This run uses the ASAP7 PDK with modified .lib files. The gates' delay, capacitance and power values were changed, so the results differ from those of the original ASAP7. The other PDK files (.lef, .gds, wire RC) are unchanged.

[config.mk]
export PLATFORM = asap7
export DESIGN_NAME = bnn_layer_sequencer
export DESIGN_NICKNAME = d
export VERILOG_FILES = /design/src/rtl/bnn_layer_sequencer.sv
export SDC_FILE = /design/constraint.sdc
export NUM_CORES = 1
export LEC_CHECK = 0
export BC_NLDM_LIB_FILES = /design/modified/asap7sc7p5t_AO_RVT_FF_nldm_211120.lib /design/modified/asap7sc7p5t_INVBUF_RVT_FF_nldm_220122.lib /design/modified/asap7sc7p5t_OA_RVT_FF_nldm_211120.lib /design/modified/asap7sc7p5t_SIMPLE_RVT_FF_nldm_211120.lib /design/modified/asap7sc7p5t_SEQ_RVT_FF_nldm_220123.lib
export BUFFER_PORTS_ARGS = -buffer_cell BUFx2_ASAP7_75t_R
export CAP_MARGIN = 30
export CORE_MARGIN = 0.75
export CORE_UTILIZATION = 53
export CORNER = BC
export DETAILED_ROUTE_END_ITERATION = 16
export PLACE_DENSITY = 0.74
export SYNTH_ARGS = -nofsm -noshare
export SYNTH_HDL_FRONTEND = slang
export SYNTH_SLANG_ARGS = --single-unit
[constraint.sdc]
# times in ps, capacitances in fF
create_clock -name i_clk -period 2450 [get_ports i_clk]
set_input_delay 490 -clock i_clk [delete_from_list [all_inputs] [get_ports i_clk]]
set_output_delay 490 -clock i_clk [all_outputs]
set_load 10 [all_outputs]
[src/rtl/bnn_layer_sequencer.sv]
// Layer sequencer for a binary NN compute engine: walks a host-written layer table,
// issues one engine run per output neuron and ping-pongs two activation banks.
module bnn_layer_sequencer #(
  parameter  int W_ADDR_LEN = 17,
  parameter  int I_ADDR_LEN = 10,
  parameter  int MAX_LAYERS = 4,
  parameter  int TIMEOUT    = 4096,
  localparam int LIDX_W     = $clog2(MAX_LAYERS)
) (
  input  logic                  i_clk,
  input  logic                  i_rst_n,
  input  logic                  i_cfg_we,
  input  logic [LIDX_W-1:0]     i_cfg_idx,
  input  logic [I_ADDR_LEN:0]   i_cfg_n_in,
  input  logic [I_ADDR_LEN:0]   i_cfg_n_out,
  input  logic [W_ADDR_LEN-1:0] i_cfg_w_base,
  input  logic [LIDX_W:0]       i_num_layers,
  input  logic                  i_start,
  input  logic                  i_abort,
  output logic                  o_busy,
  output logic                  o_done,
  output logic                  o_err,
  output logic                  o_result_bank,
  output logic                  o_eng_start,
  input  logic                  i_eng_finish,
  output logic [W_ADDR_LEN-1:0] o_eng_w_base,
  output logic [I_ADDR_LEN:0]   o_eng_n_in,
  output logic                  o_eng_in_bank,
  output logic [I_ADDR_LEN-1:0] o_eng_out_addr
);

  localparam int NW    = I_ADDR_LEN + 1;
  localparam int LW    = LIDX_W + 1;
  localparam int PW    = W_ADDR_LEN + I_ADDR_LEN + 2;
  localparam int TMO_W = $clog2(TIMEOUT + 1);
  localparam logic [NW-1:0]    N_MAX = {1'b1, {I_ADDR_LEN{1'b0}}};
  localparam logic [PW-1:0]    W_LIM = PW'(1) << W_ADDR_LEN;
  localparam logic [LW-1:0]    L_MAX = LW'(MAX_LAYERS);
  localparam logic [TMO_W-1:0] T_END = TMO_W'(TIMEOUT - 1);

  typedef enum logic [2:0] {
    S_IDLE, S_CHECK, S_ISSUE, S_WAIT, S_NEXT_N, S_NEXT_L, S_DONE
  } state_t;

  state_t                r_state;
  logic [NW-1:0]         r_tbl_n_in  [MAX_LAYERS];
  logic [NW-1:0]         r_tbl_n_out [MAX_LAYERS];
  logic [W_ADDR_LEN-1:0] r_tbl_w_base[MAX_LAYERS];
  logic [LW-1:0]         r_num_layers;
  logic [LIDX_W-1:0]     r_layer;
  logic [NW-1:0]         r_neuron;
  logic [NW-1:0]         r_n_in;
  logic [NW-1:0]         r_n_out;
  logic [W_ADDR_LEN-1:0] r_w_ptr;
  logic                  r_bank;
  logic [TMO_W-1:0]      r_tmo;

  logic [NW-1:0]         w_n_in;
  logic [NW-1:0]         w_n_out;
  logic [PW-1:0]         w_end;
  logic                  w_cfg_bad;

  assign w_n_in  = r_tbl_n_in[r_layer];
  assign w_n_out = r_tbl_n_out[r_layer];
  assign w_end   = PW'(r_tbl_w_base[r_layer]) + PW'(w_n_in) * PW'(w_n_out);
  assign w_cfg_bad = (r_num_layers == '0) || (r_num_layers > L_MAX) ||
                     (w_n_in == '0) || (w_n_in > N_MAX) ||
                     (w_n_out == '0) || (w_n_out > N_MAX) || (w_end > W_LIM);

  // Engine-side outputs come straight from registers that only move outside ISSUE/WAIT.
  assign o_eng_w_base   = r_w_ptr;
  assign o_eng_n_in     = r_n_in;
  assign o_eng_in_bank  = r_bank;
  assign o_eng_out_addr = r_neuron[I_ADDR_LEN-1:0];

  // Config table: writable by the host only while the sequencer is idle.
  always_ff @(posedge i_clk or negedge i_rst_n) begin
    if (!i_rst_n) begin
      for (int i = 0; i < MAX_LAYERS; i++) begin
        r_tbl_n_in[i]   <= '0;
        r_tbl_n_out[i]  <= '0;
        r_tbl_w_base[i] <= '0;
      end
    end else if (i_cfg_we && (r_state == S_IDLE)) begin
      r_tbl_n_in[i_cfg_idx]   <= i_cfg_n_in;
      r_tbl_n_out[i_cfg_idx]  <= i_cfg_n_out;
      r_tbl_w_base[i_cfg_idx] <= i_cfg_w_base;
    end
  end

  // Sequencer FSM with registered host/engine handshake outputs.
  always_ff @(posedge i_clk or negedge i_rst_n) begin
    if (!i_rst_n) begin
      r_state       <= S_IDLE;
      r_num_layers  <= '0;
      r_layer       <= '0;
      r_neuron      <= '0;
      r_n_in        <= '0;
      r_n_out       <= '0;
      r_w_ptr       <= '0;
      r_bank        <= 1'b0;
      r_tmo         <= '0;
      o_busy        <= 1'b0;
      o_done        <= 1'b0;
      o_err         <= 1'b0;
      o_result_bank <= 1'b0;
      o_eng_start   <= 1'b0;
    end else begin
      o_eng_start <= 1'b0;
      o_done      <= 1'b0;
      o_err       <= 1'b0;
      if (i_abort) begin
        r_state <= S_IDLE;
        o_busy  <= 1'b0;
      end else begin
        case (r_state)
          S_IDLE: begin
            if (i_start) begin
              r_num_layers <= i_num_layers;
              r_layer      <= '0;
              r_neuron     <= '0;
              r_bank       <= 1'b0;
              r_w_ptr      <= r_tbl_w_base[0];
              o_busy       <= 1'b1;
              r_state      <= S_CHECK;
            end
          end
          S_CHECK: begin
            if (w_cfg_bad) begin
              o_done        <= 1'b1;
              o_err         <= 1'b1;
              o_result_bank <= ~r_bank;
              r_state       <= S_DONE;
            end else begin
              r_n_in      <= w_n_in;
              r_n_out     <= w_n_out;
              o_eng_start <= 1'b1;
              r_state     <= S_ISSUE;
            end
          end
          S_ISSUE: begin
            r_tmo   <= '0;
            r_state <= S_WAIT;
          end
          S_WAIT: begin
            if (i_eng_finish) begin
              r_state <= S_NEXT_N;
            end else if (r_tmo == T_END) begin
              o_done        <= 1'b1;
              o_err         <= 1'b1;
              o_result_bank <= ~r_bank;
              r_state       <= S_DONE;
            end else begin
              r_tmo <= r_tmo + TMO_W'(1);
            end
          end
          S_NEXT_N: begin
            r_neuron <= r_neuron + NW'(1);
            r_w_ptr  <= r_w_ptr + W_ADDR_LEN'(r_n_in);
            if (r_neuron == r_n_out - NW'(1)) begin
              r_state <= S_NEXT_L;
            end else begin
              o_eng_start <= 1'b1;
              r_state     <= S_ISSUE;
            end
          end
          S_NEXT_L: begin
            r_layer  <= r_layer + LIDX_W'(1);
            r_bank   <= ~r_bank;
            r_neuron <= '0;
            r_w_ptr  <= r_tbl_w_base[r_layer + LIDX_W'(1)];
            if ({1'b0, r_layer} == r_num_layers - LW'(1)) begin
              o_done        <= 1'b1;
              o_result_bank <= ~r_bank;
              r_state       <= S_DONE;
            end else begin
              r_state <= S_CHECK;
            end
          end
          S_DONE: begin
            o_busy  <= 1'b0;
            r_state <= S_IDLE;
          end
          default: begin
            o_busy  <= 1'b0;
            r_state <= S_IDLE;
          end
        endcase
      end
    end
  end

endmodule
[asap7_excerpts/config.mk]
# From asap7/config.mk (excerpt)
# The design's config.mk overrides what is set with ?=.
export DONT_USE_CELLS          = *x1p*_ASAP7* *xp*_ASAP7*
export DONT_USE_CELLS          += SDF* ICG*
export MIN_ROUTING_LAYER       ?= M2
export MIN_CLK_ROUTING_LAYER   ?= M4
export MAX_ROUTING_LAYER       ?= M7
[asap7_excerpts/tech.lef]
# From asap7/lef/asap7_tech_1x_201209.lef (excerpt)
LAYER M2
  TYPE ROUTING ;
  DIRECTION HORIZONTAL ;
  WIDTH 0.018 ;
  PITCH 0.045 0.036 ;
END M2
LAYER M3
  TYPE ROUTING ;
  DIRECTION VERTICAL ;
  PITCH 0.036 ;
  WIDTH 0.018 ;
END M3
LAYER M4
  TYPE ROUTING ;
  DIRECTION HORIZONTAL ;
  PITCH 0.048 ;
  WIDTH 0.024 ;
END M4
LAYER M5
  TYPE ROUTING ;
  DIRECTION VERTICAL ;
  PITCH 0.048 ;
  WIDTH 0.024 ;
END M5
LAYER M6
  TYPE ROUTING ;
  DIRECTION HORIZONTAL ;
  PITCH 0.064 ;
  WIDTH 0.032 ;
END M6
LAYER M7
  TYPE ROUTING ;
  DIRECTION VERTICAL ;
  PITCH 0.064 ;
  WIDTH 0.032 ;
  TYPE ROUTING ;
  DIRECTION VERTICAL ;
END M7
# From asap7/lef/asap7sc7p5t_28_R_1x_220121a.lef (excerpt)
SITE asap7sc7p5t
  CLASS CORE ;
  SIZE 0.054 BY 0.270 ;
END asap7sc7p5t
[asap7_excerpts/setRC.tcl]
# From asap7/setRC.tcl (excerpt)
# kohm/um and fF/um, for estimates until the routed wires are extracted.
set_layer_rc -layer M2 -resistance 4.62311E-02 -capacitance 1.84542E-01
set_layer_rc -layer M3 -resistance 3.63251E-02 -capacitance 1.53955E-01
set_layer_rc -layer M4 -resistance 2.03083E-02 -capacitance 1.89434E-01
set_layer_rc -layer M5 -resistance 1.93005E-02 -capacitance 1.71593E-01
set_layer_rc -layer M6 -resistance 1.18619E-02 -capacitance 1.76146E-01
set_layer_rc -layer M7 -resistance 1.25311E-02 -capacitance 1.47030E-01
set_wire_rc -signal -resistance 3.23151E-02 -capacitance 1.73323E-01
set_wire_rc -clock -resistance 5.13971E-02 -capacitance 1.44549E-01
[asap7_excerpts/modified/cells.lib]
/* modified .lib: these are not the original PDK's values */
/* Excerpt of the modified library that the flow read. Cells: for some kinds of gate, the type with
   the most total area after synthesis of run 1. Some cells of the worst setup path after synthesis
   of run 1 are included. Delay tables are given for some arcs of that path, cut to the rows and
   columns near its slews and loads. Of an arc's conditions, only those that set its delay on the
   path are kept. The other tables are samples, cut to their first index points. All files have the
   units and conditions of the first. Everything else is left out. */
/* /design/modified/asap7sc7p5t_AO_RVT_FF_nldm_211120.lib (modified) */
library (asap7sc7p5t_AO_RVT_FF_nldm_211120) {
  delay_model : table_lookup;
  capacitive_load_unit (1,ff);
  leakage_power_unit : "1pW";
  time_unit : "1ps";
  voltage_unit : "1V";
  nom_voltage : 0.77;
  lu_table_template (delay_template_7x7_x1) {
    variable_1 : input_net_transition;
    variable_2 : total_output_net_capacitance;
  }
  power_lut_template (power_template_7x7_x1) {
    variable_1 : input_transition_time;
    variable_2 : total_output_net_capacitance;
  }
  cell (AO21x1_ASAP7_75t_R) {
    area : 0.08748;
    leakage_power () {
      value : 162.39;
    }
    pin (Y) {
      direction : output;
      function : "(A1 * A2) + (B)";
      timing () {
        related_pin : "B";
        timing_sense : positive_unate;
        timing_type : combinational;
        when : "(!A1 * A2)";
        cell_fall (delay_template_7x7_x1) {
          index_1 ("5, 10, 20, 40");
          index_2 ("0.72, 1.44");
          values ( \
            "15.4355, 17.684", \
            "16.5837, 18.834", \
            "18.735, 21.0076", \
            "22.0569, 24.4164" \
          );
        }
      }
      internal_power () {
        related_pin : "B";
        when : "(!A1 * !A2)";
        rise_power (power_template_7x7_x1) {
          index_1 ("5, 10, 20");
          index_2 ("0.72, 1.44, 2.88");
          values ( \
            "0.112107, 0.117381, 0.121954", \
            "0.106724, 0.111064, 0.115798", \
            "0.103572, 0.107506, 0.112505" \
          );
        }
      }
    }
    pin (A1) {
      direction : input;
      capacitance : 0.489806;
      rise_capacitance : 0.489806;
      fall_capacitance : 0.483162;
    }
    pin (A2) {
      direction : input;
      capacitance : 0.500997;
      rise_capacitance : 0.500997;
      fall_capacitance : 0.500861;
    }
    pin (B) {
      direction : input;
      capacitance : 0.501226;
      rise_capacitance : 0.495186;
      fall_capacitance : 0.501226;
    }
  }
}
/* /design/modified/asap7sc7p5t_INVBUF_RVT_FF_nldm_220122.lib (modified) */
library (asap7sc7p5t_INVBUF_RVT_FF_nldm_211120) {
  lu_table_template (delay_template_7x7_x1) {
    variable_1 : input_net_transition;
    variable_2 : total_output_net_capacitance;
  }
  cell (BUFx2_ASAP7_75t_R) {
    area : 0.0729;
    leakage_power () {
      value : 218.316;
    }
    pin (Y) {
      direction : output;
      function : "A";
    }
    pin (A) {
      direction : input;
      capacitance : 0.438552;
      rise_capacitance : 0.438552;
      fall_capacitance : 0.438297;
    }
  }
  cell (BUFx3_ASAP7_75t_R) {
    area : 0.08748;
    pin (Y) {
      direction : output;
      function : "A";
      timing () {
        related_pin : "A";
        timing_sense : positive_unate;
        timing_type : combinational;
        cell_rise (delay_template_7x7_x1) {
          index_1 ("10, 20, 40, 80");
          index_2 ("5.76, 11.52");
          values ( \
            "22.2571, 28.9441", \
            "25.6969, 32.3297", \
            "30.3162, 37.0653", \
            "36.3748, 43.1496" \
          );
        }
      }
    }
    pin (A) {
      direction : input;
      capacitance : 0.52707;
      rise_capacitance : 0.526958;
      fall_capacitance : 0.52707;
    }
  }
  cell (INVx1_ASAP7_75t_R) {
    area : 0.04374;
    leakage_power () {
      value : 55.7737;
    }
    pin (Y) {
      direction : output;
      function : "!A";
      timing () {
        related_pin : "A";
        timing_sense : negative_unate;
        timing_type : combinational;
        cell_rise (delay_template_7x7_x1) {
          index_1 ("5, 10");
          index_2 ("0.72, 1.44, 2.88");
          values ( \
            "5.92027, 8.17137, 12.5794", \
            "7.60503, 10.0883, 14.4764" \
          );
        }
      }
    }
    pin (A) {
      direction : input;
      capacitance : 0.752088;
      rise_capacitance : 0.752046;
      fall_capacitance : 0.752088;
    }
  }
}
/* /design/modified/asap7sc7p5t_OA_RVT_FF_nldm_211120.lib (modified) */
library (asap7sc7p5t_OA_RVT_FF_nldm_211120) {
  lu_table_template (delay_template_7x7_x1) {
    variable_1 : input_net_transition;
    variable_2 : total_output_net_capacitance;
  }
  cell (OA211x2_ASAP7_75t_R) {
    area : 0.11664;
    leakage_power () {
      value : 187.878;
    }
    pin (Y) {
      direction : output;
      function : "(A1 * B * C) + (A2 * B * C)";
      timing () {
        related_pin : "A1";
        timing_sense : positive_unate;
        timing_type : combinational;
        cell_fall (delay_template_7x7_x1) {
          index_1 ("10, 20");
          index_2 ("1.44, 2.88");
          values ( \
            "31.0981, 34.819", \
            "33.9646, 37.6631" \
          );
        }
      }
    }
    pin (A1) {
      direction : input;
      capacitance : 0.573636;
      rise_capacitance : 0.568837;
      fall_capacitance : 0.573636;
    }
    pin (A2) {
      direction : input;
      capacitance : 0.604644;
      rise_capacitance : 0.604271;
      fall_capacitance : 0.604644;
    }
    pin (B) {
      direction : input;
      capacitance : 0.463238;
      rise_capacitance : 0.463238;
      fall_capacitance : 0.456108;
    }
    pin (C) {
      direction : input;
      capacitance : 0.474097;
      rise_capacitance : 0.474097;
      fall_capacitance : 0.465491;
    }
  }
  cell (OA21x2_ASAP7_75t_R) {
    area : 0.10206;
    pin (Y) {
      direction : output;
      function : "(A1 * B) + (A2 * B)";
      timing () {
        related_pin : "B";
        timing_sense : positive_unate;
        timing_type : combinational;
        when : "(A1 * !A2)";
        cell_fall (delay_template_7x7_x1) {
          index_1 ("5, 10, 20");
          index_2 ("1.44, 2.88, 5.76");
          values ( \
            "16.5819, 19.4588, 24.4116", \
            "18.7812, 21.6596, 26.6226", \
            "22.9093, 25.8144, 30.8093" \
          );
        }
      }
    }
    pin (A1) {
      direction : input;
      capacitance : 0.655458;
      rise_capacitance : 0.646727;
      fall_capacitance : 0.655458;
    }
    pin (A2) {
      direction : input;
      capacitance : 0.687399;
      rise_capacitance : 0.687399;
      fall_capacitance : 0.687326;
    }
    pin (B) {
      direction : input;
      capacitance : 0.6745;
      rise_capacitance : 0.6745;
      fall_capacitance : 0.667007;
    }
  }
}
/* /design/modified/asap7sc7p5t_SIMPLE_RVT_FF_nldm_211120.lib (modified) */
library (asap7sc7p5t_SIMPLE_RVT_FF_nldm_250407) {
  lu_table_template (delay_template_7x7) {
    variable_1 : input_net_transition;
    variable_2 : total_output_net_capacitance;
  }
  power_lut_template (power_template_7x7) {
    variable_1 : input_transition_time;
    variable_2 : total_output_net_capacitance;
  }
  cell (AND2x2_ASAP7_75t_R) {
    area : 0.08748;
    cell_leakage_power : 211.11;
    leakage_power () {
      value : 211.11;
    }
    pin (Y) {
      direction : output;
      function : "(A * B)";
      timing () {
        related_pin : "A";
        timing_sense : positive_unate;
        timing_type : combinational;
        cell_rise (delay_template_7x7) {
          index_1 ("5, 10, 20");
          index_2 ("1.44, 2.88, 5.76");
          values ( \
            "24.9217, 29.189, 36.5502", \
            "26.5851, 30.8484, 38.1998", \
            "29.5538, 33.8397, 41.2129" \
          );
        }
      }
    }
    pin (A) {
      direction : input;
      capacitance : 0.531595;
      rise_capacitance : 0.531595;
      fall_capacitance : 0.520982;
    }
    pin (B) {
      direction : input;
      capacitance : 0.54239;
      rise_capacitance : 0.541571;
      fall_capacitance : 0.54239;
    }
  }
  cell (FAx1_ASAP7_75t_R) {
    area : 0.20412;
    cell_leakage_power : 367.938;
    leakage_power () {
      value : 367.938;
    }
    pin (CON) {
      direction : output;
      function : "(!A * !B) + (!A * !CI) + (!B * !CI)";
      timing () {
        related_pin : "A";
        timing_sense : negative_unate;
        timing_type : combinational;
        cell_rise (delay_template_7x7) {
          index_1 ("5, 10");
          index_2 ("0.72, 1.44");
          values ( \
            "18.9622, 24.0651", \
            "20.7905, 25.9106" \
          );
        }
      }
      internal_power () {
        related_pin : "CI";
        rise_power (power_template_7x7) {
          index_1 ("5, 10");
          index_2 ("0.72, 1.44, 2.88");
          values ( \
            "0.366467, 0.368991, 0.37085", \
            "0.361074, 0.365032, 0.368451" \
          );
        }
      }
    }
    pin (SN) {
      direction : output;
      function : "(A * B * !CI) + (A * !B * CI) + (!A * B * CI) + (!A * !B * !CI)";
    }
    pin (A) {
      direction : input;
      capacitance : 1.77765;
      rise_capacitance : 1.77765;
      fall_capacitance : 1.77602;
    }
    pin (B) {
      direction : input;
      capacitance : 1.95052;
      rise_capacitance : 1.94768;
      fall_capacitance : 1.95052;
    }
    pin (CI) {
      direction : input;
      capacitance : 1.43662;
      rise_capacitance : 1.43466;
      fall_capacitance : 1.43662;
    }
  }
  cell (NAND2x1_ASAP7_75t_R) {
    area : 0.08748;
    cell_leakage_power : 116.836;
    leakage_power () {
      value : 116.836;
    }
    pin (Y) {
      direction : output;
      function : "(!A) + (!B)";
      timing () {
        related_pin : "B";
        timing_sense : negative_unate;
        timing_type : combinational;
        cell_rise (delay_template_7x7) {
          index_1 ("10, 20, 40");
          index_2 ("0.72, 1.44");
          values ( \
            "13.7348, 17.4528", \
            "17.6813, 22.5984", \
            "23.4603, 29.9024" \
          );
        }
      }
    }
    pin (A) {
      direction : input;
      capacitance : 1.03582;
      rise_capacitance : 1.03582;
      fall_capacitance : 1.0035;
    }
    pin (B) {
      direction : input;
      capacitance : 1.03733;
      rise_capacitance : 1.03578;
      fall_capacitance : 1.03733;
    }
  }
  cell (NOR2x1_ASAP7_75t_R) {
    area : 0.08748;
    cell_leakage_power : 60.5522;
    leakage_power () {
      value : 60.5522;
    }
    pin (Y) {
      direction : output;
      function : "(!A * !B)";
      timing () {
        related_pin : "A";
        timing_sense : negative_unate;
        timing_type : combinational;
        cell_rise (delay_template_7x7) {
          index_1 ("5, 10");
          index_2 ("0.72, 1.44");
          values ( \
            "11.7382, 15.0063", \
            "13.8466, 17.219" \
          );
        }
      }
    }
    pin (A) {
      direction : input;
      capacitance : 0.958707;
      rise_capacitance : 0.92642;
      fall_capacitance : 0.958707;
    }
    pin (B) {
      direction : input;
      capacitance : 0.971687;
      rise_capacitance : 0.971687;
      fall_capacitance : 0.969962;
    }
  }
  cell (OR2x2_ASAP7_75t_R) {
    area : 0.08748;
    cell_leakage_power : 200.782;
    leakage_power () {
      value : 200.782;
    }
    pin (Y) {
      direction : output;
      function : "(A) + (B)";
    }
    pin (A) {
      direction : input;
      capacitance : 0.608566;
      rise_capacitance : 0.595202;
      fall_capacitance : 0.608566;
    }
    pin (B) {
      direction : input;
      capacitance : 0.606365;
      rise_capacitance : 0.606365;
      fall_capacitance : 0.605759;
    }
  }
  cell (OR5x1_ASAP7_75t_R) {
    area : 0.11664;
    pin (Y) {
      direction : output;
      function : "(A) + (B) + (C) + (D) + (E)";
      timing () {
        related_pin : "E";
        timing_sense : positive_unate;
        timing_type : combinational;
        cell_fall (delay_template_7x7) {
          index_1 ("5, 10, 20, 40");
          index_2 ("0.72, 1.44");
          values ( \
            "39.7005, 43.7011", \
            "40.7533, 44.744", \
            "42.5859, 46.5797", \
            "45.5818, 49.5942" \
          );
        }
      }
    }
    pin (A) {
      direction : input;
      capacitance : 0.60138;
      rise_capacitance : 0.60138;
      fall_capacitance : 0.599362;
    }
    pin (B) {
      direction : input;
      capacitance : 0.553827;
      rise_capacitance : 0.541749;
      fall_capacitance : 0.553827;
    }
    pin (C) {
      direction : input;
      capacitance : 0.551702;
      rise_capacitance : 0.539039;
      fall_capacitance : 0.551702;
    }
    pin (D) {
      direction : input;
      capacitance : 0.552133;
      rise_capacitance : 0.538485;
      fall_capacitance : 0.552133;
    }
    pin (E) {
      direction : input;
      capacitance : 0.595348;
      rise_capacitance : 0.580831;
      fall_capacitance : 0.595348;
    }
  }
  cell (TIEHIx1_ASAP7_75t_R) {
    area : 0.04374;
    cell_leakage_power : 1.92861;
    leakage_power () {
      value : 1.92861;
    }
    pin (H) {
      direction : output;
      function : "1";
    }
  }
  cell (XNOR2x2_ASAP7_75t_R) {
    area : 0.16038;
    cell_leakage_power : 202.218;
    leakage_power () {
      value : 202.218;
    }
    pin (Y) {
      direction : output;
      function : "(A * B) + (!A * !B)";
      timing () {
        related_pin : "A";
        timing_sense : non_unate;
        timing_type : combinational;
        cell_rise (delay_template_7x7) {
          index_1 ("5, 10");
          index_2 ("1.44, 2.88");
          values ( \
            "20.7353, 23.0027", \
            "21.8907, 24.1635" \
          );
        }
      }
    }
    pin (A) {
      direction : input;
      capacitance : 1.07142;
      rise_capacitance : 1.06507;
      fall_capacitance : 1.07142;
    }
    pin (B) {
      direction : input;
      capacitance : 1.0042;
      rise_capacitance : 1.0042;
      fall_capacitance : 0.909035;
    }
  }
}
/* /design/modified/asap7sc7p5t_SEQ_RVT_FF_nldm_220123.lib (modified) */
library (asap7sc7p5t_SEQ_RVT_FF_nldm_220123) {
  lu_table_template (delay_template_7x7) {
    variable_1 : input_net_transition;
    variable_2 : total_output_net_capacitance;
  }
  power_lut_template (passive_power_template_7x1) {
    variable_1 : input_transition_time;
  }
  cell (DFFASRHQNx1_ASAP7_75t_R) {
    area : 0.37908;
    leakage_power () {
      value : 291.727;
    }
    pin (QN) {
      direction : output;
      function : "IQN";
      timing () {
        related_pin : "CLK";
        timing_sense : non_unate;
        timing_type : rising_edge;
        cell_rise (delay_template_7x7) {
          index_1 ("5, 10");
          index_2 ("1.44, 2.88, 5.76");
          values ( \
            "52.6185, 60.197, 72.7784", \
            "54.6013, 62.1834, 74.7622" \
          );
        }
      }
    }
    pin (CLK) {
      direction : input;
      capacitance : 0.573593;
      rise_capacitance : 0.573593;
      fall_capacitance : 0.573372;
      internal_power () {
        when : "(!D * !RESETN * !SETN * !QN)";
        rise_power (passive_power_template_7x1) {
          index_1 ("5, 10, 20");
          values ( \
            "0.190665, 0.187906, 0.185234" \
          );
        }
      }
    }
    pin (D) {
      direction : input;
      capacitance : 0.710709;
      rise_capacitance : 0.710709;
      fall_capacitance : 0.707383;
    }
    pin (RESETN) {
      direction : input;
      capacitance : 0.915316;
      rise_capacitance : 0.915316;
      fall_capacitance : 0.912345;
    }
    pin (SETN) {
      direction : input;
      capacitance : 1.32748;
      rise_capacitance : 1.32481;
      fall_capacitance : 1.32748;
    }
    ff (IQN,IQNN) {
      clear : "!SETN";
      clocked_on : "CLK";
      next_state : "!D";
      preset : "!RESETN";
    }
  }
}
# results with the modified .lib
* Use of the excerpt's cells after synthesis of run 1
** Cells by type
- DFFASRHQNx1 :: count 233, area 88.326 µm²
- AO21x1 :: count 265, area 23.182 µm²
- FAx1 :: count 99, area 20.208 µm²
- NOR2x1 :: count 195, area 17.059 µm²
- NAND2x1 :: count 160, area 13.997 µm²
- AND2x2 :: count 131, area 11.460 µm²
- INVx1 :: count 250, area 10.935 µm²
- BUFx2 :: count 125, area 9.112 µm²
- XNOR2x2 :: count 56, area 8.981 µm²
- OA211x2 :: count 63, area 7.348 µm²
- OA21x2 :: count 68, area 6.940 µm²
- OR2x2 :: count 45, area 3.937 µm²
- OR5x1 :: count 8, area 0.933 µm²
- BUFx3 :: count 7, area 0.612 µm²
- TIEHIx1 :: count 1, area 0.044 µm²
- types not in the excerpt (26) :: count 293, area 36.348 µm²
- total :: count 1999, area 259.422 µm²

* Slew, load and delay along the worst setup path after synthesis of run 1
Ideal clock, no wire load.
** Start of the path
- Kind :: reg-to-reg
- Launch clock arrival :: 0.0 ps
** Arcs
- DFFASRHQNx1 :: timing arc CLK -> QN, edge in and out rise -> rise, slew at the input 0.0 ps, output load 1.54 fF, cell delay 51.2 ps, output arrival 51.2 ps
- BUFx3 :: timing arc A -> Y, edge in and out rise -> rise, slew at the input 24.8 ps, output load 6.54 fF, cell delay 27.7 ps, output arrival 78.9 ps
- BUFx4f :: timing arc A -> Y, edge in and out rise -> rise, slew at the input 20.8 ps, output load 9.25 fF, cell delay 27.0 ps, output arrival 105.9 ps
- BUFx2 :: timing arc A -> Y, edge in and out rise -> rise, slew at the input 21.6 ps, output load 6.31 fF, cell delay 30.9 ps, output arrival 136.8 ps
- BUFx2 :: timing arc A -> Y, edge in and out rise -> rise, slew at the input 27.5 ps, output load 7.30 fF, cell delay 34.0 ps, output arrival 170.8 ps
- BUFx2 :: timing arc A -> Y, edge in and out rise -> rise, slew at the input 31.3 ps, output load 5.65 fF, cell delay 32.1 ps, output arrival 202.9 ps
- BUFx2 :: timing arc A -> Y, edge in and out rise -> rise, slew at the input 25.4 ps, output load 7.31 fF, cell delay 33.5 ps, output arrival 236.4 ps
- BUFx2 :: timing arc A -> Y, edge in and out rise -> rise, slew at the input 31.3 ps, output load 6.92 fF, cell delay 34.3 ps, output arrival 270.7 ps
- BUFx2 :: timing arc A -> Y, edge in and out rise -> rise, slew at the input 30.0 ps, output load 7.98 fF, cell delay 35.8 ps, output arrival 306.5 ps
- NAND2x1 :: timing arc A -> Y, edge in and out rise -> fall, slew at the input 33.8 ps, output load 0.46 fF, cell delay 13.6 ps, output arrival 320.1 ps
- OA211x2 :: timing arc B -> Y, edge in and out fall -> fall, slew at the input 17.3 ps, output load 0.50 fF, cell delay 36.6 ps, output arrival 356.7 ps
- AO21x1 :: timing arc B -> Y, edge in and out fall -> fall, slew at the input 11.8 ps, output load 1.44 fF, cell delay 19.2 ps, output arrival 375.9 ps
- [... 16 more ...]
- OA211x2 :: timing arc C -> Y, edge in and out fall -> fall, slew at the input 7.9 ps, output load 2.49 fF, cell delay 40.1 ps, output arrival 873.7 ps
- OA211x2 :: timing arc A1 -> Y, edge in and out fall -> fall, slew at the input 18.7 ps, output load 0.67 fF, cell delay 31.6 ps, output arrival 905.3 ps
- OR4x1 :: timing arc D -> Y, edge in and out fall -> fall, slew at the input 12.4 ps, output load 1.28 fF, cell delay 36.4 ps, output arrival 941.6 ps
- OR5x1 :: timing arc E -> Y, edge in and out fall -> fall, slew at the input 16.2 ps, output load 0.67 fF, cell delay 41.6 ps, output arrival 983.2 ps
- OA21x2 :: timing arc B -> Y, edge in and out fall -> fall, slew at the input 13.9 ps, output load 1.41 fF, cell delay 20.3 ps, output arrival 1003.6 ps
- OR4x1 :: timing arc D -> Y, edge in and out fall -> fall, slew at the input 10.8 ps, output load 2.04 fF, cell delay 39.3 ps, output arrival 1042.9 ps
- AO21x1 :: timing arc A2 -> Y, edge in and out fall -> fall, slew at the input 20.9 ps, output load 0.50 fF, cell delay 17.5 ps, output arrival 1060.4 ps
- AO21x1 :: timing arc B -> Y, edge in and out fall -> fall, slew at the input 6.6 ps, output load 1.01 fF, cell delay 16.7 ps, output arrival 1077.2 ps
- BUFx6f :: timing arc A -> Y, edge in and out fall -> fall, slew at the input 9.1 ps, output load 10.19 fF, cell delay 21.2 ps, output arrival 1098.3 ps
- BUFx12f :: timing arc A -> Y, edge in and out fall -> fall, slew at the input 15.2 ps, output load 10.37 fF, cell delay 21.2 ps, output arrival 1119.5 ps
- NAND2x1 :: timing arc B -> Y, edge in and out fall -> rise, slew at the input 11.3 ps, output load 0.67 fF, cell delay 14.0 ps, output arrival 1133.5 ps
- OA21x2 :: timing arc B -> Y, edge in and out rise -> rise, slew at the input 29.7 ps, output load 0.71 fF, cell delay 25.2 ps, output arrival 1158.8 ps
** At the end point
- Arrival time :: 1158.8 ps
- Data required time :: 2430.6 ps
- Setup slack :: 1271.8 ps

# results with the modified .lib
==> results.json, run 1 <==
{
  "synth_top_cell_area_share_pct": 34.0,
  "synth_compound_area_share_pct": 20.9,
  "globalplace.congestion": 0.581,
  "critPathArrivalTime_ps": 1425,
  "leftover_overflow_at_the_end_of_global_routing": 0,
  "grt_max_degree": 122,
  "rr_worst_depth": 31,
  "final_nets": 2366,
  "synthesis.area_um2": 259,
  "cts.path.max_buffers": 3,
  "hold_viol_final": 0,
  "launch_point_of_the_worst_reg_to_reg_path": "r_layer[1]$_DFFE_PN0P_",
  "grt_pass1_vias": 16600,
  "num_antenna_cells": 0,
  "die_y_um": 23.6,
  "cts_resized": 0,
  "endpoint_kind": "register",
  "vias": 18000,
  "post_synth_inst_count": 1999,
  "number_of_primary_i_o_pins": 94,
  "cts_tree": "built",
  "drc": 0,
  "die_w_um": 23.6,
  "placed_cells_incl_taps": 2359,
  "setup_tns_ps": 0,
  "core-area_um2": 483,
  "detail-route-antenna-nets": 0,
  "ys_ff_latch": 233,
  "hold_depth": 1,
  "criticalPathCategory": "reg -> reg",
  "worst_skew_pair.late_latency_ps": 87,
  "num_rows": 81,
  "finalNonFillerCells": 2390,
  "filler_cell_count": 2532,
  "cts_made_buffers": 18,
  "netlist.top_cell.by_area": "DFFASRHQNx1_ASAP7_75t_R",
  "grt.total_usage_pct": 11.9,
  "clock_skew_ps": 10.8,
  "finalSetupViolations": 0,
  "worstMarginPinSlew_ps": 246,
  "yosys.area_share.adder_pct": 8.80,
  "ctsHtreeMaxLevel": 1,
  "min_from": "o_result_bank$_DFFE_PN0P_",
  "timing.fmax_mhz": 733,
  "cts_root_buf": "BUFx8_ASAP7_75t_R",
  "worstHoldEndpoint": "o_result_bank$_DFFE_PN0P_",
  "postCtsHoldBufs": 0,
  "avgViaCountPerCell": 7.54,
  "area_growth_pct": 7.84,
  "dieArea_um2": 558,
  "portBuffers": 93,
  "post_synthesis_share_of_cell_area_spent_on_xor_and_xnor_gates_pct": 5.32,
  "main_combinational_cell_family_by_area_after_synthesis": "simple AND/OR/NAND/NOR gates",
  "synth-simple-area-share_pct": 22.5,
  "floorplan.initialDensity_pct": 53.7,
  "path_clk_slew_ps": 16,
  "cts.repair_timing.setup_buffer_count": 0,
  "outcome": "complete, no violations",
  "synth-seq-area-share_pct": 34.0,
  "wire_per_inst_um": 2.31,
  "reg2reg_slack_ps": 1085,
  "syn_avg_cell_area_um2": 0.130,
  "grt_first_pass_wirelength_um": 8720,
  "number_of_distinct_library_cells_after_synthesis": 41,
  "share_of_final_layout_standard_cells_stronger_than_drive_strength_1_pct": 25.8,
  "max-cap-violations": 0,
  "max_stage_delay_ps": 93,
  "worstPathMaxFanout": 58,
  "post-route-util_pct": 57.9,
  "wirelength_um": 5510,
  "dp_hpwl_um": 4030,
  "grt_setup_unrepaired": "false",
  "holdWs_ps": 49.0,
  "cts_num_sinks": 233,
  "worst_slew_margin_rel_pct": 23.2,
  "type_of_origin_of_the_critical_path": "register",
  "yosys_warnings": 1,
  "drt_first_pass_iters": 4,
  "report.final.slew_viol_count": 0,
  "layout_min_cycle_time_ps": 1365,
  "finalCritPeriodShare_pct": 55.7,
  "crit_required_ps": 2510,
  "critical-path-slowest-cell": "OA211x2_ASAP7_75t_R",
  "detail_route.iter0.violations": 504,
  "class_of_the_tightest_hold_or_removal_check": "reg -> reg",
  "rr_endpoint": "o_eng_n_in[8]$_DFFE_PN0P_",
  "ys_top_cells_by_area": "DFFASRHQNx1_ASAP7_75t_R, AO21x1_ASAP7_75t_R, FAx1_ASAP7_75t_R"
}
## state kept, by name, indices dropped and copies added, names as in the netlist
name	flops
o_eng_n_in	11
r_tbl_w_base	68
r_n_out	11
r_state	3
r_num_layers	3
r_neuron	11
o_done	1
o_eng_start	1
o_eng_in_bank	1
r_layer	2
r_tbl_n_in	44
o_result_bank	1
o_busy	1
o_err	1
r_tmo	13
r_tbl_n_out	44
o_eng_w_base	17
## synthesized netlist by cell type, drive strengths merged
library cell,instances
NOR2,195
BUF,139
OA211,63
AO211,15
DFFASRHQN,233
OR4,22
NAND3,2
NAND2,160
MAJ,20
AO222,1
AO221,15
OR3,36
XNOR2,56
AND4,11
AO21,265
TIEHI,1
AO32,7
OR2,45
XOR2,30
OA21,68
OR5,8
AOI211,5
AOI22,2
NOR3,1
AND2,131
INV,252
AO22,6
AND3,42
FA,99
OAI21,47
AOI21,18
OA31,1
AO31,1
AND5,2
## how the worst max path moves through the flow
stage / endpoint / cells after the start / start
floorplan: r_n_out[8]$_DFFE_PN0P_ / 37 / r_layer[0]$_DFFE_PN0P_
global placement: r_n_out[1]$_DFFE_PN0P_ / 31 / r_layer[1]$_DFFE_PN0P_
detailed placement: o_eng_n_in[3]$_DFFE_PN0P_ / 31 / r_layer[1]$_DFFE_PN0P_
CTS: o_eng_n_in[8]$_DFFE_PN0P_ / 31 / r_layer[1]$_DFFE_PN0P_
global route: o_eng_n_in[2]$_DFFE_PN0P_ / 31 / r_layer[1]$_DFFE_PN0P_
finish: o_eng_n_in[8]$_DFFE_PN0P_ / 31 / r_layer[1]$_DFFE_PN0P_
## critical path: cells and delay by family (launching register included)
| family | cells | cell delay, ps |
|---|---|---|
| AO/OA/AOI/OAI | 11 | 359 |
| adder cells (fa/ha/maj) | 5 | 265 |
| flip-flops | 1 | 51 |
| AND/OR/NAND/NOR | 8 | 332 |
| buffers and inverters | 7 | 280 |
## kinds of logic (layout without fill, tap and decap cells)
kind of cell	Yosys count	in the layout
AND/OR/NAND/NOR	655	655
AO/OA/AOI/OAI	514	514
buffers and inverters	391	388
flip-flops	233	233
adder cells (fa/ha/maj)	119	119
XOR/XNOR	86	86
other	1	233
## cell usage in the layout, fill, tap and decap left out, drive strengths merged, types with 5 or more instances in the layout
cell type	instances
OR2	45
XOR2	30
AO32	7
AND4	11
XNOR2	56
OA211	63
INV	255
AOI21	18
AO21	265
DFFASRHQN	233
AO221	15
MAJ	20
FA	99
BUF	131
OR4	22
AO211	15
OR3	36
AOI211	5
NOR2	195
AO22	6
AND3	42
OR5	8
TIEHI	233
NAND2	160
AND2	131
OAI21	47
OA21	68
## cell type report
cell class	count	area (µm²)	area share [%]
Timing Repair Buffer	105	8.46	3.02
Tap cell	162	4.72	1.69
Clock buffer	26	6.82	2.44
Clock inverter	5	1.05	0.375
Multi-Input combinational cell	1374	149	53.3
Sequential cell	233	88.3	31.6
Inverter	252	11.1	3.96
Tie cell	233	10.2	3.64
## layer usage
metal  track usage [%]  vias to the layer above  routed length (µm)
M7                   0                        -                   0
M6                   0                        0                   1
M5                1.80                        2                 117
M4                2.27                       91                 675
M3                25.2                     1237                2790
M2                29.1                    10200                1920
M1                   -                     6474                   -
## through the flow
step,setup WS [ps],cell area (µm²)
floorplan,1272,270
global placement,1145,271
finish,1085,280
detailed placement,1126,272
CTS,1113,280
global route,1021,280
Power of run 1 is left out: the tool's default activity adds up to more than one toggle a clock period on the data nets, which glitch-free logic cannot reach.
==> run 2, diff against run 1 <==
PLACE_DENSITY = 0.77   (was 0.74)
clock period = 1170 ps   (was 2450 ps; I/O delays follow)
# results with the modified .lib
==> run 2 against run 1 <==
Clock skew fell by 2.8 ps. Highest routed layer is now M5. Register-to-register slack got worse by 1100 ps. Critical endpoint is now o_eng_n_in[0]$_DFFE_PN0P_. Hold slack improved by 1.0 ps.
==> results.json, run 2 (same netlist as run 1, synthesis figures left out) <==
{
  "share_of_final_layout_standard_cells_stronger_than_drive_strength_1_pct": 26.9,
  "drc": 0,
  "dieArea_um2": 558,
  "number_of_primary_i_o_pins": 94,
  "crit_required_ps": 1229,
  "final_nets": 2400,
  "clock_skew_ps": 7.97,
  "drt_first_pass_iters": 4,
  "vias": 18200,
  "wirelength_um": 5480,
  "reg2reg_slack_ps": 19,
  "filler_cell_count": 2434,
  "final_common_cell": "AO21x1_ASAP7_75t_R",
  "report.final.slew_viol_count": 0,
  "critPathArrivalTime_ps": 1210,
  "worstMarginPinSlew_ps": 223,
  "cts_made_buffers": 18,
  "criticalPathCategory": "reg -> reg",
  "ctsHtreeMaxLevel": 1,
  "die_y_um": 23.6,
  "avgViaCountPerCell": 7.50,
  "hold_depth": 1,
  "critical-path-slowest-cell": "DFFASRHQNx1_ASAP7_75t_R",
  "detail_route.iter0.violations": 501,
  "area_growth_pct": 9.27,
  "class_of_the_tightest_hold_or_removal_check": "reg -> reg",
  "path_clk_slew_ps": 15,
  "detail-route-antenna-nets": 0,
  "detailroute.wirelength.m4_um": 662,
  "most-common-layout-cells": "AO21x1_ASAP7_75t_R, INVx1_ASAP7_75t_R, DFFASRHQNx1_ASAP7_75t_R, TIEHIx1_ASAP7_75t_R, NOR2x1_ASAP7_75t_R",
  "top_regs": "r_tbl_w_base: 68 flops, r_tbl_n_in: 44 flops, r_tbl_n_out: 44 flops",
  "max-cap-violations": 0,
  "cts.path.max_buffers": 3,
  "register_area_um2": 88.3,
  "grt_pass1_vias": 16600,
  "finalSetupViolations": 0,
  "cts_num_sinks": 233,
  "outcome": "complete, no violations",
  "m3WireLength_um": 2830,
  "worstPathMaxFanout": 77,
  "top_reg_by_flops": "r_tbl_w_base",
  "globalplace.congestion": 0.609,
  "type_of_origin_of_the_critical_path": "register",
  "portBuffers": 93,
  "core-area_um2": 483,
  "wire_per_inst_um": 2.26,
  "endpoint_kind": "register",
  "num_antenna_cells": 0,
  "grt.total_usage_pct": 11.8,
  "route.top_layer_used": "M5",
  "timing.fmax_mhz": 869,
  "hold_viol_final": 0,
  "num_rows": 81,
  "dp_hpwl_um": 4080,
  "finalNonFillerCells": 2423,
  "multi_input_area_um2": 149,
  "rr_worst_depth": 34,
  "floorplan.initialDensity_pct": 53.7,
  "die_w_um": 23.6,
  "leftover_overflow_at_the_end_of_global_routing": 0,
  "worst_slew_margin_rel_pct": 30.4,
  "max_stage_delay_ps": 68,
  "worst_skew_pair.late_latency_ps": 82,
  "finalCritPeriodShare_pct": 98.4,
  "largest_reg_flops": 68,
  "m2_routed_wirelength_after_detailed_routing_um": 1900,
  "layout_min_cycle_time_ps": 1151,
  "grt_max_degree": 115,
  "grt_first_pass_wirelength_um": 8650,
  "placed_cells_incl_taps": 2375,
  "cts_tree": "built",
  "cts_root_buf": "BUFx8_ASAP7_75t_R"
}
==> run 2: cell count changes in the layout (fill, tap and decap cells not counted), moves of 2 or more <==
cell / change
BUFx6f_ASAP7_75t_R: +2
INVx3_ASAP7_75t_R: +2
BUFx16f_ASAP7_75t_R: +4
BUFx5_ASAP7_75t_R: -4
BUFx3_ASAP7_75t_R: +29
==> run 2: area by class of cell <==
cell class / count / area share [%]
clock buffers: 25 / 2.52
repair buffers: 139 / 4.28
well taps: 162 / 1.67
tie cells: 233 / 3.60
flip-flops and latches: 233 / 31.2
multi-input cells: 1374 / 52.6
inverters: 252 / 3.90
clock inverters: 5 / 0.247
==> run 2: metal layers <==
| layer | up-vias | GRT usage [%] |
|---|---|---|
| M7 | - | 0 |
| M6 | 0 | 0 |
| M5 | 0 | 1.43 |
| M4 | 97 | 2.12 |
| M3 | 1240 | 25.1 |
| M2 | 10300 | 28.9 |
| M1 | 6545 | - |
==> run 2: critical path: cells and delay by family, from the launching register on <==
kind                     cells  cell delay, ps
AO/OA/AOI/OAI               11             279
AND/OR/NAND/NOR              7             252
adder cells (fa/ha/maj)      6             244
buffers and inverters        9             215
flip-flops                   1              68
XOR/XNOR                     1              22
==> run 2: final timing paths <==
kind | start | to
max | r_layer[0]$_DFFE_PN0P_ | o_eng_n_in[0]$_DFFE_PN0P_
min | o_result_bank$_DFFE_PN0P_ | o_result_bank$_DFFE_PN0P_
max reg2reg | r_layer[0]$_DFFE_PN0P_ | o_eng_n_in[0]$_DFFE_PN0P_
min reg2reg | o_result_bank$_DFFE_PN0P_ | o_result_bank$_DFFE_PN0P_
max in group asynchronous | i_rst_n | r_neuron[9]$_DFFE_PN0P_
min in group asynchronous | i_rst_n | r_tbl_w_base[61]$_DFFE_PN0P_
==> run 2: metrics by stage <==
| stage | worst slack, ps | area, µm² | setup TNS [ps] | utilization (%) | hold WS, ps |
|---|---|---|---|---|---|
| 5_1_grt | -5.07 | 283 | -23.9 | 58.7 | 50.9 |
| 4_1_cts | 9.88 | 282 | 0 | 58.3 | 50.2 |
| 3_3_place_gp | 23.0 | 273 | 0 | 56.5 | 48.8 |
| 3_5_place_dp | 3.81 | 273 | 0 | 56.6 | 49.9 |
| 2_1_floorplan | 5.63 | 270 | 0 | - | 47.4 |
| 6_report | 18.8 | 283 | 0 | 58.7 | 50.0 |
==> run 2: timing repair <==
action	4_1_cts	5_1_grt
setup endpoints to repair	16	23
resized for setup	1	2
pin swaps	1	9
hold endpoints to repair	0	0
gates cloned	0	0
setup buffers	2	14
hold buffers	0	0
Power of run 2 is left out for the same reason.
==> run 3, diff against run 2 <==
PLACE_DENSITY = 0.74   (was 0.77)
TNS_END_PERCENT = 10   (was default)
clock period = 1300 ps   (was 1170 ps; I/O delays follow)
# results with the modified .lib
==> run 3 against run 2 <==
Count of clock-buffer cells in the layout grew 3. Routed wire length is 1.9% higher. Maximum frequency is 7.9% lower. Hold slack better by 0.28 ps. Cell count down 1.1%. Highest routed layer unchanged.
==> results.json, run 3 (same netlist as run 1, synthesis figures left out) <==
{
  "critPathArrivalTime_ps": 1310,
  "worst-path-buf-inv": 6,
  "grt_max_degree": 95,
  "top_regs": "r_tbl_w_base: 68 flops, r_tbl_n_in: 44 flops, r_tbl_n_out: 44 flops",
  "critical-path-slowest-cell": "DFFASRHQNx1_ASAP7_75t_R",
  "drc": 0,
  "finalCritPeriodShare_pct": 96.2,
  "avgViaCountPerCell": 7.58,
  "number_of_primary_i_o_pins": 94,
  "worstPathMaxFanout": 45,
  "cts.repair_timing.setup_buffer_count": 0,
  "grt_setup_unrepaired": "false",
  "cts_num_sinks": 233,
  "share_of_final_layout_standard_cells_stronger_than_drive_strength_1_pct": 26.0,
  "floorplan.initialDensity_pct": 53.7,
  "crit_required_ps": 1359,
  "max_stage_delay_ps": 95,
  "placed_cells_incl_taps": 2365,
  "die_y_um": 23.6,
  "detail-route-antenna-nets": 0,
  "clock_skew_ps": 8.28,
  "ctsHtreeMaxLevel": 1,
  "area_growth_pct": 8.53,
  "final_common_cell": "AO21x1_ASAP7_75t_R",
  "filler_cell_count": 2541,
  "top_reg_by_flops": "r_tbl_w_base",
  "detail_route.iter0.violations": 458,
  "grt_pass1_vias": 16200,
  "dieArea_um2": 558,
  "placedInstanceArea_um2": 272,
  "grt_first_pass_wirelength_um": 8720,
  "finalSetupViolations": 0,
  "setup_tns_ps": 0,
  "criticalPathCategory": "reg -> reg",
  "max-cap-violations": 0,
  "cts.path.max_buffers": 3,
  "vias": 18200,
  "critical_path_s_top_delay_family": "simple AND/OR/NAND/NOR gates",
  "final_nets": 2375,
  "num_rows": 81,
  "num_antenna_cells": 0,
  "cts_root_buf": "BUFx8_ASAP7_75t_R",
  "portBuffers": 93,
  "worstMarginPinSlew_ps": 214,
  "worst_skew_pair.late_latency_ps": 81,
  "type_of_origin_of_the_critical_path": "register",
  "worst_slew_margin_rel_pct": 33.2,
  "timing.fmax_mhz": 800,
  "stdcell_area_um2": 282,
  "wirelength_um": 5580,
  "report.final.slew_viol_count": 0,
  "layout_min_cycle_time_ps": 1250,
  "most-common-layout-cells": "AO21x1_ASAP7_75t_R, INVx1_ASAP7_75t_R, DFFASRHQNx1_ASAP7_75t_R, TIEHIx1_ASAP7_75t_R, NOR2x1_ASAP7_75t_R",
  "cts_made_buffers": 17,
  "drt_first_pass_iters": 4,
  "outcome": "complete, no violations",
  "core-area_um2": 483,
  "die_w_um": 23.6,
  "leftover_overflow_at_the_end_of_global_routing": 0,
  "hold_viol_final": 0,
  "cts_tree": "built",
  "finalNonFillerCells": 2397,
  "dp_hpwl_um": 4130,
  "path_clk_slew_ps": 19,
  "globalplace.congestion": 0.585,
  "endpoint_kind": "register",
  "wire_per_inst_um": 2.33,
  "largest_reg_flops": 68,
  "grt.total_usage_pct": 12.0,
  "class_of_the_tightest_hold_or_removal_check": "reg -> reg"
}
==> run 3: worst reg2reg max path, delay by kind of cell (launching register included) <==
family          cells  stage delay (ps)
compound gates     11              332
fa+ha+maj           5              266
buf+inv             6              181
flops               1               95
simple gates        8              355
==> run 3: timing repair <==
item	in CTS	in global routing
resized for setup	0	1
endpoints found under the setup margin	0	17
hold buffers	0	0
==> run 3: final timing paths <==
| path | from | to | slack, ps | cells past startpoint |
|---|---|---|---|---|
| max in group asynchronous | i_rst_n | r_tbl_w_base[34]$_DFFE_PN0P_ | 872 | 4 |
| max reg2reg | r_layer[1]$_DFFE_PN0P_ | o_eng_n_in[8]$_DFFE_PN0P_ | 50 | 30 |
| min in group asynchronous | i_rst_n | r_tbl_w_base[56]$_DFFE_PN0P_ | 181 | 1 |
| min | o_eng_w_base[9]$_DFFE_PN0P_ | o_eng_w_base[9]$_DFFE_PN0P_ | 50 | 1 |
| max | r_layer[1]$_DFFE_PN0P_ | o_eng_n_in[8]$_DFFE_PN0P_ | 50 | 30 |
| min reg2reg | o_eng_w_base[9]$_DFFE_PN0P_ | o_eng_w_base[9]$_DFFE_PN0P_ | 50 | 1 |
==> run 3: routing by layer <==
layer	wire length [µm]	part of all wire (%)	global-route usage, %	vias to the layer above
M1	-	-	-	6488
M2	2040	36	30.3	10400
M3	2850	51	24.9	1219
M4	608	11	1.88	88
M5	90	1.6	1.52	0
M6	0	0	0	0
M7	0	0	0	-
==> run 3: cell type report <==
class / count / area [µm²] / share of cell area, %
Inverter: 252 / 11.1 / 3.94
Multi-Input combinational cell: 1374 / 149 / 53.0
Tie cell: 233 / 10.2 / 3.62
Timing Repair Buffer: 115 / 10.2 / 3.62
Sequential cell: 233 / 88.3 / 31.4
Clock buffer: 28 / 7.90 / 2.81
Tap cell: 162 / 4.72 / 1.68
==> run 3: stage by stage <==
step | hold WS, ps | setup WS, ps | utilization, %
2_1_floorplan | 47.4 | 122 | -
3_3_place_gp | 49.0 | 68.2 | 56.3
3_5_place_dp | 50.3 | 45.7 | 56.4
4_1_cts | 50.5 | 43.7 | 58.0
5_1_grt | 52.9 | 8.30 | 58.3
6_report | 50.2 | 49.6 | 58.3
Power of run 3 is left out for the same reason.
